File: config.mk
export PLATFORM = ihp-sg13g2
export DESIGN_NAME = adc_capture_ctrl
export DESIGN_NICKNAME = d
export VERILOG_FILES = /design/src/rtl/adc_capture_ctrl.sv
export SDC_FILE = /design/constraint.sdc
export NUM_CORES = 1
export LEC_CHECK = 0
export BUFFER_PORTS_ARGS = -buffer_cell sg13g2_buf_2
export CORE_UTILIZATION = 61
export DETAILED_ROUTE_END_ITERATION = 16
export GPL_ROUTABILITY_DRIVEN = 0
export GPL_TIMING_DRIVEN = 0
export PLACE_DENSITY_LB_ADDON = 0.25
export SYNTH_ARGS = -nofsm -noshare
export SYNTH_HDL_FRONTEND = slang
export SYNTH_SLANG_ARGS = --single-unit
File: constraint.sdc
create_clock -name clk_i -period 4.4 [get_ports clk_i]
set_clock_uncertainty 0.15 [all_clocks]
set_input_delay 0.66 -clock clk_i [delete_from_list [all_inputs] [get_ports clk_i]]
set_output_delay 0.66 -clock clk_i [all_outputs]
set_load 0.005 [all_outputs]
File: src/rtl/adc_capture_ctrl.sv
// ADC capture controller: arms on a command pulse, waits for the synchronised
// trigger, then streams packed sample words into the FIFO until count or full.
module adc_capture_ctrl #(
    parameter int CNT_W = 16
) (
    input  logic             clk_i,
    input  logic             reset_i,
    input  logic [9:0]       adc_data_i,
    input  logic             adc_or_i,
    input  logic             locked_i,
    input  logic             trigger_i,
    input  logic             trigger_mode_i,
    input  logic             trigger_wait_i,
    input  logic             arm_i,
    input  logic             abort_i,
    input  logic [CNT_W-1:0] num_samples_i,
    input  logic             fifo_full_i,
    output logic [15:0]      fifo_din_o,
    output logic             fifo_wr_en_o,
    output logic             armed_o,
    output logic             capturing_o,
    output logic             done_o,
    output logic [CNT_W-1:0] sample_count_o
);

    typedef enum logic [2:0] {
        IDLE,
        WAIT_INACTIVE,
        ARMED,
        CAPTURE,
        DONE
    } state_t;

    state_t           state, state_nxt;
    logic             trig_m, trig_s;
    logic             active;
    logic [CNT_W-1:0] limit, limit_nxt;
    logic [CNT_W-1:0] cnt_nxt, cnt_inc;
    logic [15:0]      din_nxt;
    logic             wr_nxt;
    logic [15:0]      word;

    assign active = (trig_s == trigger_mode_i);
    assign word   = {1'b1, 2'b00, locked_i, adc_or_i, adc_data_i[9:7], 1'b0, adc_data_i[6:0]};
    // Saturating increment: the counter sticks at all-ones instead of wrapping.
    assign cnt_inc = (&sample_count_o) ? sample_count_o : sample_count_o + CNT_W'(1);

    always_ff @(posedge clk_i) begin
        if (!reset_i) begin
            state          <= IDLE;
            trig_m         <= 1'b0;
            trig_s         <= 1'b0;
            limit          <= '0;
            fifo_din_o     <= '0;
            fifo_wr_en_o   <= 1'b0;
            sample_count_o <= '0;
        end else begin
            state          <= state_nxt;
            trig_m         <= trigger_i;
            trig_s         <= trig_m;
            limit          <= limit_nxt;
            fifo_din_o     <= din_nxt;
            fifo_wr_en_o   <= wr_nxt;
            sample_count_o <= cnt_nxt;
        end
    end

    always_comb begin
        state_nxt = state;
        limit_nxt = limit;
        din_nxt   = fifo_din_o;
        wr_nxt    = 1'b0;
        cnt_nxt   = sample_count_o;
        if (abort_i) begin
            state_nxt = IDLE;
        end else begin
            case (state)
                IDLE, DONE: begin
                    if (arm_i) begin
                        cnt_nxt   = '0;
                        state_nxt = (trigger_wait_i && active) ? WAIT_INACTIVE : ARMED;
                    end
                end
                WAIT_INACTIVE: if (!active) state_nxt = ARMED;
                ARMED: begin
                    // Request is frozen here so later changes cannot shorten the burst.
                    if (active) begin
                        state_nxt = CAPTURE;
                        limit_nxt = num_samples_i;
                    end
                end
                CAPTURE: begin
                    if (fifo_full_i) begin
                        state_nxt = DONE;
                    end else begin
                        wr_nxt  = 1'b1;
                        din_nxt = word;
                        cnt_nxt = cnt_inc;
                        if (limit != '0 && cnt_inc == limit) state_nxt = DONE;
                    end
                end
                default: state_nxt = IDLE;
            endcase
        end
    end

    assign armed_o     = (state == WAIT_INACTIVE) || (state == ARMED);
    assign capturing_o = (state == CAPTURE);
    assign done_o      = (state == DONE);

endmodule

# Word-level counts from Yosys, hierarchy flattened
# Index checks and enable logic that the tools add are counted.
dict set report classes {
  n_addsub 1
  multipliers 0
  div 0
  n_lt_le_gt_ge 0
  eq_ne 11
  shift 0
  n_mux 12
  n_bitwise 4
  n_reduce_logical 14
}
# operator count
set op_table {}
lappend op_table {{$mux 16} 3}
lappend op_table {{$pmux 16 s2} 1}
lappend op_table {{$add 16x1->16 const B} 1}
lappend op_table {{$eq 16x16->1} 1}
lappend op_table {{$reduce_and 16->1} 1}
lappend op_table {{$reduce_bool 16->1} 1}
lappend op_table {{$mux 3} 5}
lappend op_table {{$pmux 3 s4} 1}
lappend op_table {{$ne 2x2->1 const B} 4}
lappend op_table {{$reduce_and 4->1} 2}
lappend op_table {{$eq 3x2->1 const B} 2}
lappend op_table {{$reduce_and 3->1} 2}
lappend op_table {{$not 1->1} 4}
lappend op_table {{$reduce_or 2->1} 2}
lappend op_table {{$eq 3x1->1 const B} 1}
lappend op_table {{$eq 3x3->1 const B} 1}
lappend op_table {{$logic_not 3->1} 1}
lappend op_table {{$ne 3x2->1 const B} 1}
lappend op_table {{$reduce_or 3->1} 1}
lappend op_table {{$logic_and 1x1->1} 2}
lappend op_table {{$mux 2} 1}
lappend op_table {{$reduce_bool 2->1} 1}
lappend op_table {{$eq 1x1->1} 1}
lappend op_table {{$logic_or 1x1->1} 1}
lappend op_table {{$mux 1} 1}
dict set report totals {
  regBits 51
  latchBits 0
  ramBits 0
  mem_bits_ro 0
  input_bits 36
  out_inout_bits 36
  word_cells 49
  mem_count 0
}

# Logic depth before layout (Yosys ltp)
# Gate-level depths: netlist (run 1).
dict set report logic_depth {
  word_depth 7
  mapped_depth 10
  ltp_nobuf 7
}

# Least setup slack after synthesis (run 1)
# Ideal clock, no wire load.
dict set report synth_timing {
  kind {register to register}
  start {register sample_count_o[10]}
  end {register state[2]}
  setup_ns 0.117
  arrival_time_ns 1.541
  required_ns 4.133
  path_slack_ns 2.591
  stages_incl_launch_ff 9
  n_path_buf 1
  synth_period_minus_slack_ns 1.809
  cell_sequence {dfrbpq_1 -> buf_8 -> nand4_1 -> nor4_2 -> mux2_1 -> mux2_1 -> a21oi_1 -> nor4_2 -> a21o_1}
}
dict set report synth_between {
  elab_chain_cells 6
  elab_cells_between_ends 7
  classes_between {add/sub: 1; eq/ne: 2; mux: 1; reduce/logical: 3}
}
# element line
set synth_rtl {}
lappend synth_rtl {{start, declared} 23} ;# output logic [CNT_W-1:0] sample_count_o
lappend synth_rtl {{start signal, assigned} 64} ;# sample_count_o <= cnt_nxt;
lappend synth_rtl {{$add 16x1->16 or $reduce_and 16->1 (tied branches)} 46} ;# assign cnt_inc = (&sample_count_o) ? sample_count_o : sample_count_o + CNT_W'(1);
lappend synth_rtl {{$mux 16 (*)} 46}
lappend synth_rtl {{$eq 16x16->1 (*)} 99} ;# if (limit != '0 && cnt_inc == limit) state_nxt = DONE;
lappend synth_rtl {{$logic_and 1x1->1 (*)} 99}
lappend synth_rtl {{$ne 3x2->1 (no line) (*)} -}
lappend synth_rtl {{$reduce_and 4->1 (no line) (*)} -}
lappend synth_rtl {{end signal, assigned} 58} ;# state <= state_nxt;
lappend synth_rtl {{end, declared} 34} ;# state_t state, state_nxt;
# Mark *: on every way between the ends. The rest lies on a longest branch, timed or not.
# A chain may end at the register's enable or synchronous reset.

# Worst setup path after layout (run 1)
dict set report layout_timing {
  start {register sample_count_o[1]}
  end {register state[2]}
}
# The elaborated chain is that of the path after synthesis.

==> metrics.cfg, run 1 <==
[finish]
num_antenna_cells = 0
multi_input_area_um2 = 3081
num-nets-final = 621
stdcell_count = 588
post_route_cells_drive_above_1_share_pct = 14.46
final.fill_count = 423
regArea_um2 = 2498
area.growth.synth_to_final_pct = 22.77

[worst_setup_path]
timing.critical_path.required_ns = 4.37
critPathCaptureType = register
cp_max_fo = 8
crit_path_cells = buf_8 -> buf_1 -> nand4_1 -> buf_4 -> buf_1 -> nor4_1 -> nor2b_1 -> a221oi_1 -> nand4_1 -> nor4_2 -> a21o_1
critical_path.reg2reg.startpoint = sample_count_o[1]
critical_path.slowest_cell = sg13g2_nor4_1
crit_path_max_incr_delay_ns = 0.43
setup.worst_path.class = reg -> reg
worst_setup_path_startpoint = sample_count_o[1]
start_kind = register
worst_ep_arrival_time_ns = 2.52

[clocking]
cts_tree = done
clk_pin_slew_worst_paths_ns = 0.05
cts-hold-fix-buffers = 0
cts_repair_resize_count = 0
insertion_delay_ns = 0.23
cts_htree_levels = 3
numCtsBuffers = 9
cts-root-buf = sg13g2_buf_4
post-cts-setup-buffer-count = 0
clock_sink_count = 51
cts_buffer_depth = 2

[drt]
wl_metal3_um = 5437
initialDrtViolationCount = 306
metal4RoutedLength_um = 879
detailroute.via_count = 3489
detail-route-antenna-nets = 0
drt_wl_total_um = 13180
drc_errors = 0
detailedRoute.firstPassIterationCount = 4
top_layer = Metal5
routedLengthmetal2_um = 6788
routedWlPerCell_um = 22.42
vias_per_cell = 5.934

[die]
design.core.area_um2 = 9299
nWellTaps = 0
rows = 25
initial_core_util_pct = 64.35
die_width_um = 134.0
ioPinCount = 72
die_height_um = 134.0
fp.dieArea_um2 = 17970

[outcome]
status = completed

[global_routing]
initial_antenna_violation_count = 0
grt_start_max_net_pins = 9
grt_usage_pct = 10.25
grt.overflow.total = 0
global_route_wire_length_before_repair_um = 20870
first_global_vias = 3329

[timing]
post-route-min-period_ns = 2.551
slew_headroom_pct = 81.05
layout_worst_path_cycle_share_pct = 57.97
unrepaired_setup_endpoints_after_global_routing = false
timing.setup.tns_ns = 0
worst_pin_slew_ns = 0.4752
final-setup-viol-count = 0
timing.fmax_ghz = 0.3921
drv_fanout = 0
maxSlewViolCount = 0
timing.final.hold_violations = 0

[synthesis]
ys_ff_latch = 51
synth_area_um2 = 5984
ys_types = 31
syn_avg_cell_area_um2 = 14.08
netlist_top_cells_count = sg13g2_nand2_1 (60), sg13g2_dfrbpq_1 (51), sg13g2_a21oi_1 (47), sg13g2_nor2_1 (33), sg13g2_o21ai_1 (31)
synthMostInstantiatedCell = sg13g2_nand2_1
yosys.area.top_type = sg13g2_dfrbpq_1
dominantRegCellSynth = sg13g2_dfrbpq_1
sequential_element_share_of_the_synthesized_area_pct = 41.76
syn-instance-count = 425
top_area_cells_in_the_synthesized_netlist = sg13g2_dfrbpq_1 (42%), sg13g2_nand2_1 (7.3%), sg13g2_a21oi_1 (7.1%), sg13g2_o21ai_1 (4.7%), sg13g2_nor2_1 (4.0%)
yosys_warnings = 1
synth.top_cell.area_share_pct = 41.76

[place]
dpl.hpwl_um = 10590
place.detailed.instances = 574
io_buffer_count = 68

[worst_hold_path]
hold_path_startpoint = trig_m
worst_hold_path_type = reg -> reg

[power_and_ir_drop]
vdd_ir_drop_max_v = 0.001585
leakage_component_of_the_power_nw = 155.4
pwr_density_cell_nw_per_um2 = 117.8

[job]
drv.max_cap_violation_count = 0

## per-stage QoR
step	util (%)	hold WS [ns]	worst slack, ns	power, mW	cell area (um2)
after floorplan	-	0.09864	2.591	0.6706	6361
after global placement	75.04	0.1016	2.287	0.6890	6978
after detailed placement	77.31	0.1042	1.907	0.6927	7189
after CTS	79.00	0.1175	1.886	0.8687	7347
after global routing	79.00	0.1338	1.649	0.8919	7347
final	79.00	0.1169	1.849	0.8652	7347
## cells by family after synthesis
logic type	Yosys count	share of synthesized area, %
AND/OR/NAND/NOR	188	27.69
flip-flops	51	41.76
buffers and inverters	53	6.520
other	2	0.2426
XOR/XNOR	15	3.639
multiplexers	7	2.123
AO/OA/AOI/OAI	109	18.03
## layout by cell type (no fill, tap or decap), types with 7 or more instances in the layout
cell | Yosys | layout
sg13g2_nand3_1 | 14 | 14
sg13g2_inv_1 | 20 | 25
sg13g2_and2_1 | 8 | 8
sg13g2_nand2_1 | 60 | 60
sg13g2_nor2_1 | 33 | 33
sg13g2_nand2b_1 | 21 | 21
sg13g2_buf_4 | 1 | 10
sg13g2_xnor2_1 | 10 | 10
sg13g2_dfrbpq_1 | 51 | 51
sg13g2_nor2b_1 | 10 | 10
sg13g2_nor4_1 | 9 | 9
sg13g2_a22oi_1 | 17 | 17
sg13g2_buf_1 | 29 | 58
sg13g2_tiehi | 1 | 51
sg13g2_mux2_1 | 7 | 7
sg13g2_a21o_1 | 9 | 9
sg13g2_o21ai_1 | 31 | 31
sg13g2_nand4_1 | 10 | 10
sg13g2_a21oi_1 | 47 | 47
sg13g2_buf_2 | 1 | 69
## layer usage
metal | GRT usage (%) | vias up
Metal1 | - | 1777
Metal2 | 27.52 | 1524
Metal3 | 14.97 | 180
Metal4 | 0 | 8
Metal5 | 0 | -
## report_power, final
| part | switching, mW | internal, mW |
|---|---|---|
| clock | 0.101 | 0.0788 |
| combinational | 0.0305 | 0.0221 |
| sequential | 0.00283 | 0.630 |
| total | 0.134 | 0.731 |
## layout make-up
cell class	count	share of cell area, %
Multi-Input combinational cell	319	41.94
Clock inverter	5	0.3705
Tie cell	54	5.335
Timing Repair Buffer	97	11.26
Buffer	33	3.828
Clock buffer	9	1.778
Inverter	20	1.482
Sequential cell	51	34.01
## state kept, by name (all words and copies together) (netlist names)
name	flops
limit	16
sample_count_o	16
fifo_din_o	13
state	3
fifo_wr_en_o	1
trig_m	1
trig_s	1
## critical path, delay by kind of cell (launching register included)
family	cells	cell delay (ns)
AOI/OAI and AO/OA	2	0.28
buffers and inverters	4	0.54
DFF	1	0.21
and+or+nand+nor	5	1.26
## worst paths after layout
path	end	slack [ns]	depth (start not counted)
hold / removal	trig_s	0.12	1
setup / recovery	state[2]	1.85	11
hold reg to reg	trig_s	0.12	1
setup reg to reg	state[2]	1.85	11
Note: power is estimated with default switching activity, not from simulation.
==> run 2, diff against run 1 <==
- CORE_UTILIZATION: 61 -> 51
- clock period: 4.4 -> 2.15 ns (I/O delays scaled with it)
==> run 2 against run 1 <==
  * Sequential share of layout area shrank 0.79 points
  * Critical path type unchanged
  * Hold slack got worse by 0.025 ns
  * Critical path depth stayed put
  * Clock power grew 110%
==> metrics.cfg, run 2 (synthesis results as in run 1) <==
[worst_setup_path]
critPathCaptureType = register
rr_endpoint = state[2]
worst_path_most_repeated_cell = sg13g2_buf_4
crit_path_max_incr_delay_ns = 0.24  ; -0.19 ns
timing.critical_path.required_ns = 2.12  ; -2.25 ns
register_to_register_path_depth = 11  ; unchanged
cp_max_fo = 8  ; unchanged
start_kind = register
worst_ep_arrival_time_ns = 1.99  ; -0.53 ns
rrSetupSlack_ns = 0.13  ; -1.72 ns
setup.worst_path.class = reg -> reg
critical_path.slowest_cell = sg13g2_nor4_2
crit_path_cells = buf_8 -> buf_4 -> nand4_1 -> buf_4 -> buf_4 -> nor4_2 -> xnor2_1 -> nand2_1 -> mux2_1 -> nor4_2 -> a21o_1
critical_path.reg2reg.startpoint = sample_count_o[1]

[drt]
detailroute.via_count = 3390  ; -2.8%
detailedRoute.firstPassIterationCount = 4  ; unchanged
wl_metal3_um = 5732  ; +5.4%
initialDrtViolationCount = 245  ; -20%
routedWlPerCell_um = 22.82  ; +1.8%
drc_errors = 0  ; unchanged
top_layer = Metal4
drt_wl_total_um = 13650  ; +3.5%
vias_per_cell = 5.669  ; -4.5%
metal4RoutedLength_um = 620  ; -29%
detail-route-antenna-nets = 0  ; unchanged
routedLengthmetal2_um = 7294  ; +7.5%

[finish]
mostFrequentLayoutCell = sg13g2_buf_2
regArea_um2 = 2500  ; about the same
num_antenna_cells = 0  ; unchanged
multi_input_area_um2 = 3133  ; +1.7%
num-nets-final = 631  ; +1.6%
final_cell_mix = sg13g2_buf_2 (77), sg13g2_nand2_1 (60), sg13g2_buf_1 (56), sg13g2_tiehi (51), sg13g2_dfrbpq_1 (50)
biggestRegsByFlops = limit: 16 flops, sample_count_o: 16 flops, fifo_din_o: 13 flops
final.fill_count = 635  ; +50%
area.growth.synth_to_final_pct = 25.77
post_route_cells_drive_above_1_share_pct = 17.56  ; +3.1 points

[power_and_ir_drop]
leakage_component_of_the_power_nw = 270.3  ; +74%
vdd_ir_drop_max_v = 0.007096  ; +350%
power.total_mw = 1.771  ; +100%
pwr_density_cell_nw_per_um2 = 235.4  ; +100%

[clocking]
cts_htree_levels = 3  ; unchanged
clock_sink_count = 51  ; unchanged
cts_tree = done
cts_buffer_depth = 2  ; unchanged
insertion_delay_ns = 0.23  ; about the same
numCtsBuffers = 9  ; unchanged
clk_pin_slew_worst_paths_ns = 0.05  ; about the same
cts-root-buf = sg13g2_buf_4

[timing]
timing.final.hold_violations = 0  ; unchanged
timing.fmax_ghz = 0.4961  ; +27%
post-route-min-period_ns = 2.016  ; -0.5348 ns
setup_ws_ns = 0.1342  ; -1.715 ns
final-setup-viol-count = 0  ; unchanged
worst_pin_slew_ns = 0.3979  ; -0.07724 ns
drv_fanout = 0  ; unchanged
slew_headroom_pct = 84.13  ; +3.1 points
maxSlewViolCount = 0  ; unchanged
layout_worst_path_cycle_share_pct = 93.76  ; +36 points

[place]
dpl.hpwl_um = 10700  ; +1.1%
pre_cts_ws_ns = -0.3105  ; -2.217 ns
io_buffer_count = 68  ; unchanged

[worst_hold_path]
hold_path_startpoint = trigger_i
hold_depth = 2  ; +1
min_to = trig_m
worst_hold_path_type = in -> reg

[global_routing]
grt_start_max_net_pins = 9  ; unchanged
grt.overflow.total = 0  ; unchanged
first_global_vias = 3374  ; +1.4%
global_route_wire_length_before_repair_um = 21210  ; +1.7%
initial_antenna_violation_count = 0  ; unchanged
grt_usage_pct = 9.141  ; -1.1 points

[die]
die_width_um = 143.3  ; +6.9%
design.core.area_um2 = 11430  ; +23%
initial_core_util_pct = 52.35  ; -12 points
fp.dieArea_um2 = 20540  ; +14%
nWellTaps = 0  ; unchanged
die_height_um = 143.3  ; +6.9%
ioPinCount = 72  ; unchanged
rows = 28  ; +12%

[outcome]
status = completed

[job]
drv.max_cap_violation_count = 0  ; unchanged

==> run 2: repair_timing <==
action,CTS,global route
hold buffers,0,0
setup endpoints to repair,3,3
pin swaps,7,5
gates resized for setup,8,11
setup buffers,8,3
==> run 2: critical path, delay by kind of cell (launching register included) <==
family	cells	cell delay (ns)
AND/OR/NAND/NOR	4	0.69
AO/OA/AOI/OAI	1	0.16
multiplexers	1	0.15
buffers and inverters	4	0.40
XOR/XNOR	1	0.13
flip-flops	1	0.20
==> run 2: worst max path at each step <==
stage,from,endpoint,slack (ns)
CTS,sample_count_o[6],state[2],0.01
finish,sample_count_o[1],state[2],0.13
floorplan,sample_count_o[10],state[2],0.34
global route,sample_count_o[1],state[0],-0.00008
detailed placement,sample_count_o[1],state[2],-0.31
global placement,sample_count_o[3],state[2],0.009
==> run 2: per-layer routing <==
layer   vias up  global-route usage (%)
Metal5        -                       0
Metal3      106                   13.51
Metal1     1787                       -
Metal4        0                       0
Metal2     1497                   24.30
==> run 2: cell type report <==
cell class	count	area share, %
buffer	32	3.664
clock buffer	9	1.736
clock inverter	5	0.3616
inverter	20	1.446
multi-input combinational	319	41.63
sequential	51	33.22
tie	54	5.207
timing repair buffer	108	12.73
==> run 2: power breakdown <==
part / internal, mW / switching (mW)
registers: 1.29 / 0.00584
logic: 0.0456 / 0.0617
clock network: 0.161 / 0.208
==> run 2: per-stage QoR <==
stage / util [%] / cell area [um2] / std cells / hold WS (ns) / TNS [ns]
floorplan: - / 6361 / 477 / 0.09864 / 0
global placement: 61.05 / 6978 / 545 / 0.1010 / 0
detailed placement: 62.89 / 7189 / 574 / 0.1148 / -0.8980
CTS: 65.40 / 7475 / 596 / 0.08138 / 0
global route: 65.84 / 7526 / 598 / 0.06508 / -0.00007772
finish: 65.84 / 7526 / 598 / 0.09197 / 0
==> run 3, diff against run 2 <==
- CORE_UTILIZATION: 51 -> 32
==> run 3 against run 2 <==
  * Final cell count is 1.7% higher
  * Global-route usage decreased by 2.5 points
  * Clock power is 5.7% higher
  * Hold slack got worse by 0.0077 ns
  * Via count is 0.94% higher
  * Count of clock-buffer cells in the layout did not move
  * Sequential cell count stayed put
  * Largest cell class unchanged
  * Largest power group unchanged
  * Highest routed layer unchanged
==> metrics.cfg, run 3 (synthesis results as in run 1) <==
[outcome]
status = completed

[clocking]
clk_pin_slew_worst_paths_ns = 0.06  ; about the same
clock_sink_count = 51  ; unchanged
cts_htree_levels = 3  ; unchanged
cts-root-buf = sg13g2_buf_4
numCtsBuffers = 9  ; unchanged
cts_buffer_depth = 2  ; unchanged
insertion_delay_ns = 0.25  ; +0.02 ns
cts-hold-fix-buffers = 0  ; unchanged
cts_tree = done

[worst_hold_path]
min_to = trig_m
worst_hold_path_type = in -> reg
hold_depth = 2  ; unchanged
hold_path_startpoint = trigger_i

[drt]
drt_wl_total_um = 14440  ; +5.8%
drc_errors = 0  ; unchanged
vias_per_cell = 5.628  ; -0.72%
detailroute.via_count = 3422  ; +0.94%
initialDrtViolationCount = 232  ; -5.3%
detail-route-antenna-nets = 0  ; unchanged
detailedRoute.firstPassIterationCount = 4  ; unchanged
routedWlPerCell_um = 23.75  ; +4.1%

[finish]
final.fill_count = 1187  ; +87%
final_cell_mix = sg13g2_buf_2 (82), sg13g2_buf_1 (62), sg13g2_nand2_1 (60), sg13g2_tiehi (51), sg13g2_dfrbpq_1 (50)
biggestRegsByFlops = limit: 16 flops, sample_count_o: 16 flops, fifo_din_o: 13 flops
num-nets-final = 641  ; +1.6%
finish.utilization_pct = 42.13  ; -24 points
post_route_cells_drive_above_1_share_pct = 17.76  ; +0.20 points
mostFrequentLayoutCell = sg13g2_buf_2
area.growth.synth_to_final_pct = 26.99
num_antenna_cells = 0  ; unchanged

[power_and_ir_drop]
power.total_mw = 1.793  ; +1.2%
pwr_density_cell_nw_per_um2 = 236.0  ; +0.27%
vdd_ir_drop_max_v = 0.003149  ; -56%
leakage_component_of_the_power_nw = 671.8  ; +150%

[timing]
maxSlewViolCount = 0  ; unchanged
fin_worst_hold_slack_ns = 0.08432  ; -0.007655 ns
setup_ws_ns = 0.1290  ; -0.005208 ns
timing.setup.tns_ns = 0  ; unchanged
timing.fmax_ghz = 0.4948  ; -0.26%
layout_worst_path_cycle_share_pct = 94.00  ; +0.24 points
post-route-min-period_ns = 2.021  ; +0.005208 ns
unrepaired_setup_endpoints_after_global_routing = false
timing.final.hold_violations = 0  ; unchanged
drv_fanout = 0  ; unchanged
final-setup-viol-count = 0  ; unchanged
worst_pin_slew_ns = 0.4269  ; +0.02893 ns
slew_headroom_pct = 82.98  ; -1.2 points

[global_routing]
grt_start_max_net_pins = 9  ; unchanged
initial_antenna_violation_count = 0  ; unchanged
first_global_vias = 3434  ; +1.8%
global_route_wire_length_before_repair_um = 22370  ; +5.5%
grt.overflow.total = 0  ; unchanged
grt_usage_pct = 6.686  ; -2.5 points

[worst_setup_path]
rr_endpoint = state[2]
start_kind = register
critical_path.reg2reg.startpoint = sample_count_o[7]
setup.worst_path.class = reg -> reg
register_to_register_path_depth = 12  ; +1
cp_max_fo = 8  ; unchanged
timing.critical_path.required_ns = 2.12  ; about the same
rrSetupSlack_ns = 0.13  ; about the same
worst_ep_arrival_time_ns = 1.99  ; about the same
critPathCaptureType = register

[die]
initial_core_util_pct = 33.18  ; -19 points
die_height_um = 171.7  ; +20%
design.core.area_um2 = 18040  ; +58%
die_width_um = 171.7  ; +20%
ioPinCount = 72  ; unchanged
rows = 35  ; +25%
nWellTaps = 0  ; unchanged
fp.dieArea_um2 = 29500  ; +44%

[job]
drv.max_cap_violation_count = 0  ; unchanged

[place]
pre_cts_ws_ns = -0.3660  ; -0.05546 ns
dpl.hpwl_um = 11310  ; +5.7%
io_buffer_count = 68  ; unchanged

-- run 3: cell count changes in the layout (fill, tap and decap cells not counted), sizes merged --
cell,delta
buf,+10
-- run 3: worst max path at each step --
stage	start	endpoint	slack (ns)	cells past startpoint
2_1_floorplan	sample_count_o[10]	state[2]	0.34	8
3_3_place_gp	sample_count_o[8]	state[2]	-0.11	7
3_5_place_dp	sample_count_o[1]	state[2]	-0.37	11
4_1_cts	sample_count_o[6]	state[0]	0.01	12
5_1_grt	sample_count_o[15]	state[1]	0.01	12
6_report	sample_count_o[7]	state[2]	0.13	12
-- run 3: critical path, stage by stage, from the launching register on --
cell             delay (ns)
sg13g2_dfrbpq_1        0.20
sg13g2_buf_1           0.10
sg13g2_buf_1           0.17
sg13g2_and4_1          0.24
sg13g2_nand4_1         0.12
sg13g2_buf_1           0.11
sg13g2_buf_2           0.13
sg13g2_a21oi_1         0.09
sg13g2_mux2_1          0.11
sg13g2_a21oi_1         0.08
sg13g2_nor4_2          0.15
sg13g2_buf_2           0.14
sg13g2_a21o_1          0.11
-- run 3: layout make-up --
class | instances | area [um2] | share of cell area [%]
clock inverter | 5 | 27.22 | 0.3582
sequential | 51 | 2500 | 32.90
buffer | 32 | 275.8 | 3.629
timing repair buffer | 118 | 1032 | 13.59
tie | 54 | 391.9 | 5.158
multi-input combinational | 319 | 3132 | 41.21
clock buffer | 9 | 130.6 | 1.719
inverter | 20 | 108.9 | 1.433
-- run 3: per-layer routing --
layer	vias up	wire length, um	share of wire (%)	track usage, %
Metal5	-	0	0	0
Metal2	1483	7533	52	16.91
Metal4	0	771	5.3	0.2616
Metal3	124	6136	42	10.29
Metal1	1815	-	-	-
-- run 3: where the power goes --
| part | switching [mW] | internal, mW |
|---|---|---|
| Clock | 0.228 | 0.162 |
| Sequential | 0.00564 | 1.29 |
| Combinational | 0.0624 | 0.0472 |
| Total | 0.296 | 1.50 |
-- run 3: per-stage QoR --
step	instance area (um2)	std cells
6_report	7599	608
5_1_grt	7599	608
4_1_cts	7492	600
3_5_place_dp	7189	574
3_3_place_gp	6978	545
2_1_floorplan	6361	477
-- run 3: timing repair --
item / CTS / global route
gates resized for setup: 6 / 12
hold endpoints to repair: 0 / 0
endpoints found under the setup margin: 5 / 3
pin swaps: 8 / 9
setup buffers: 12 / 9
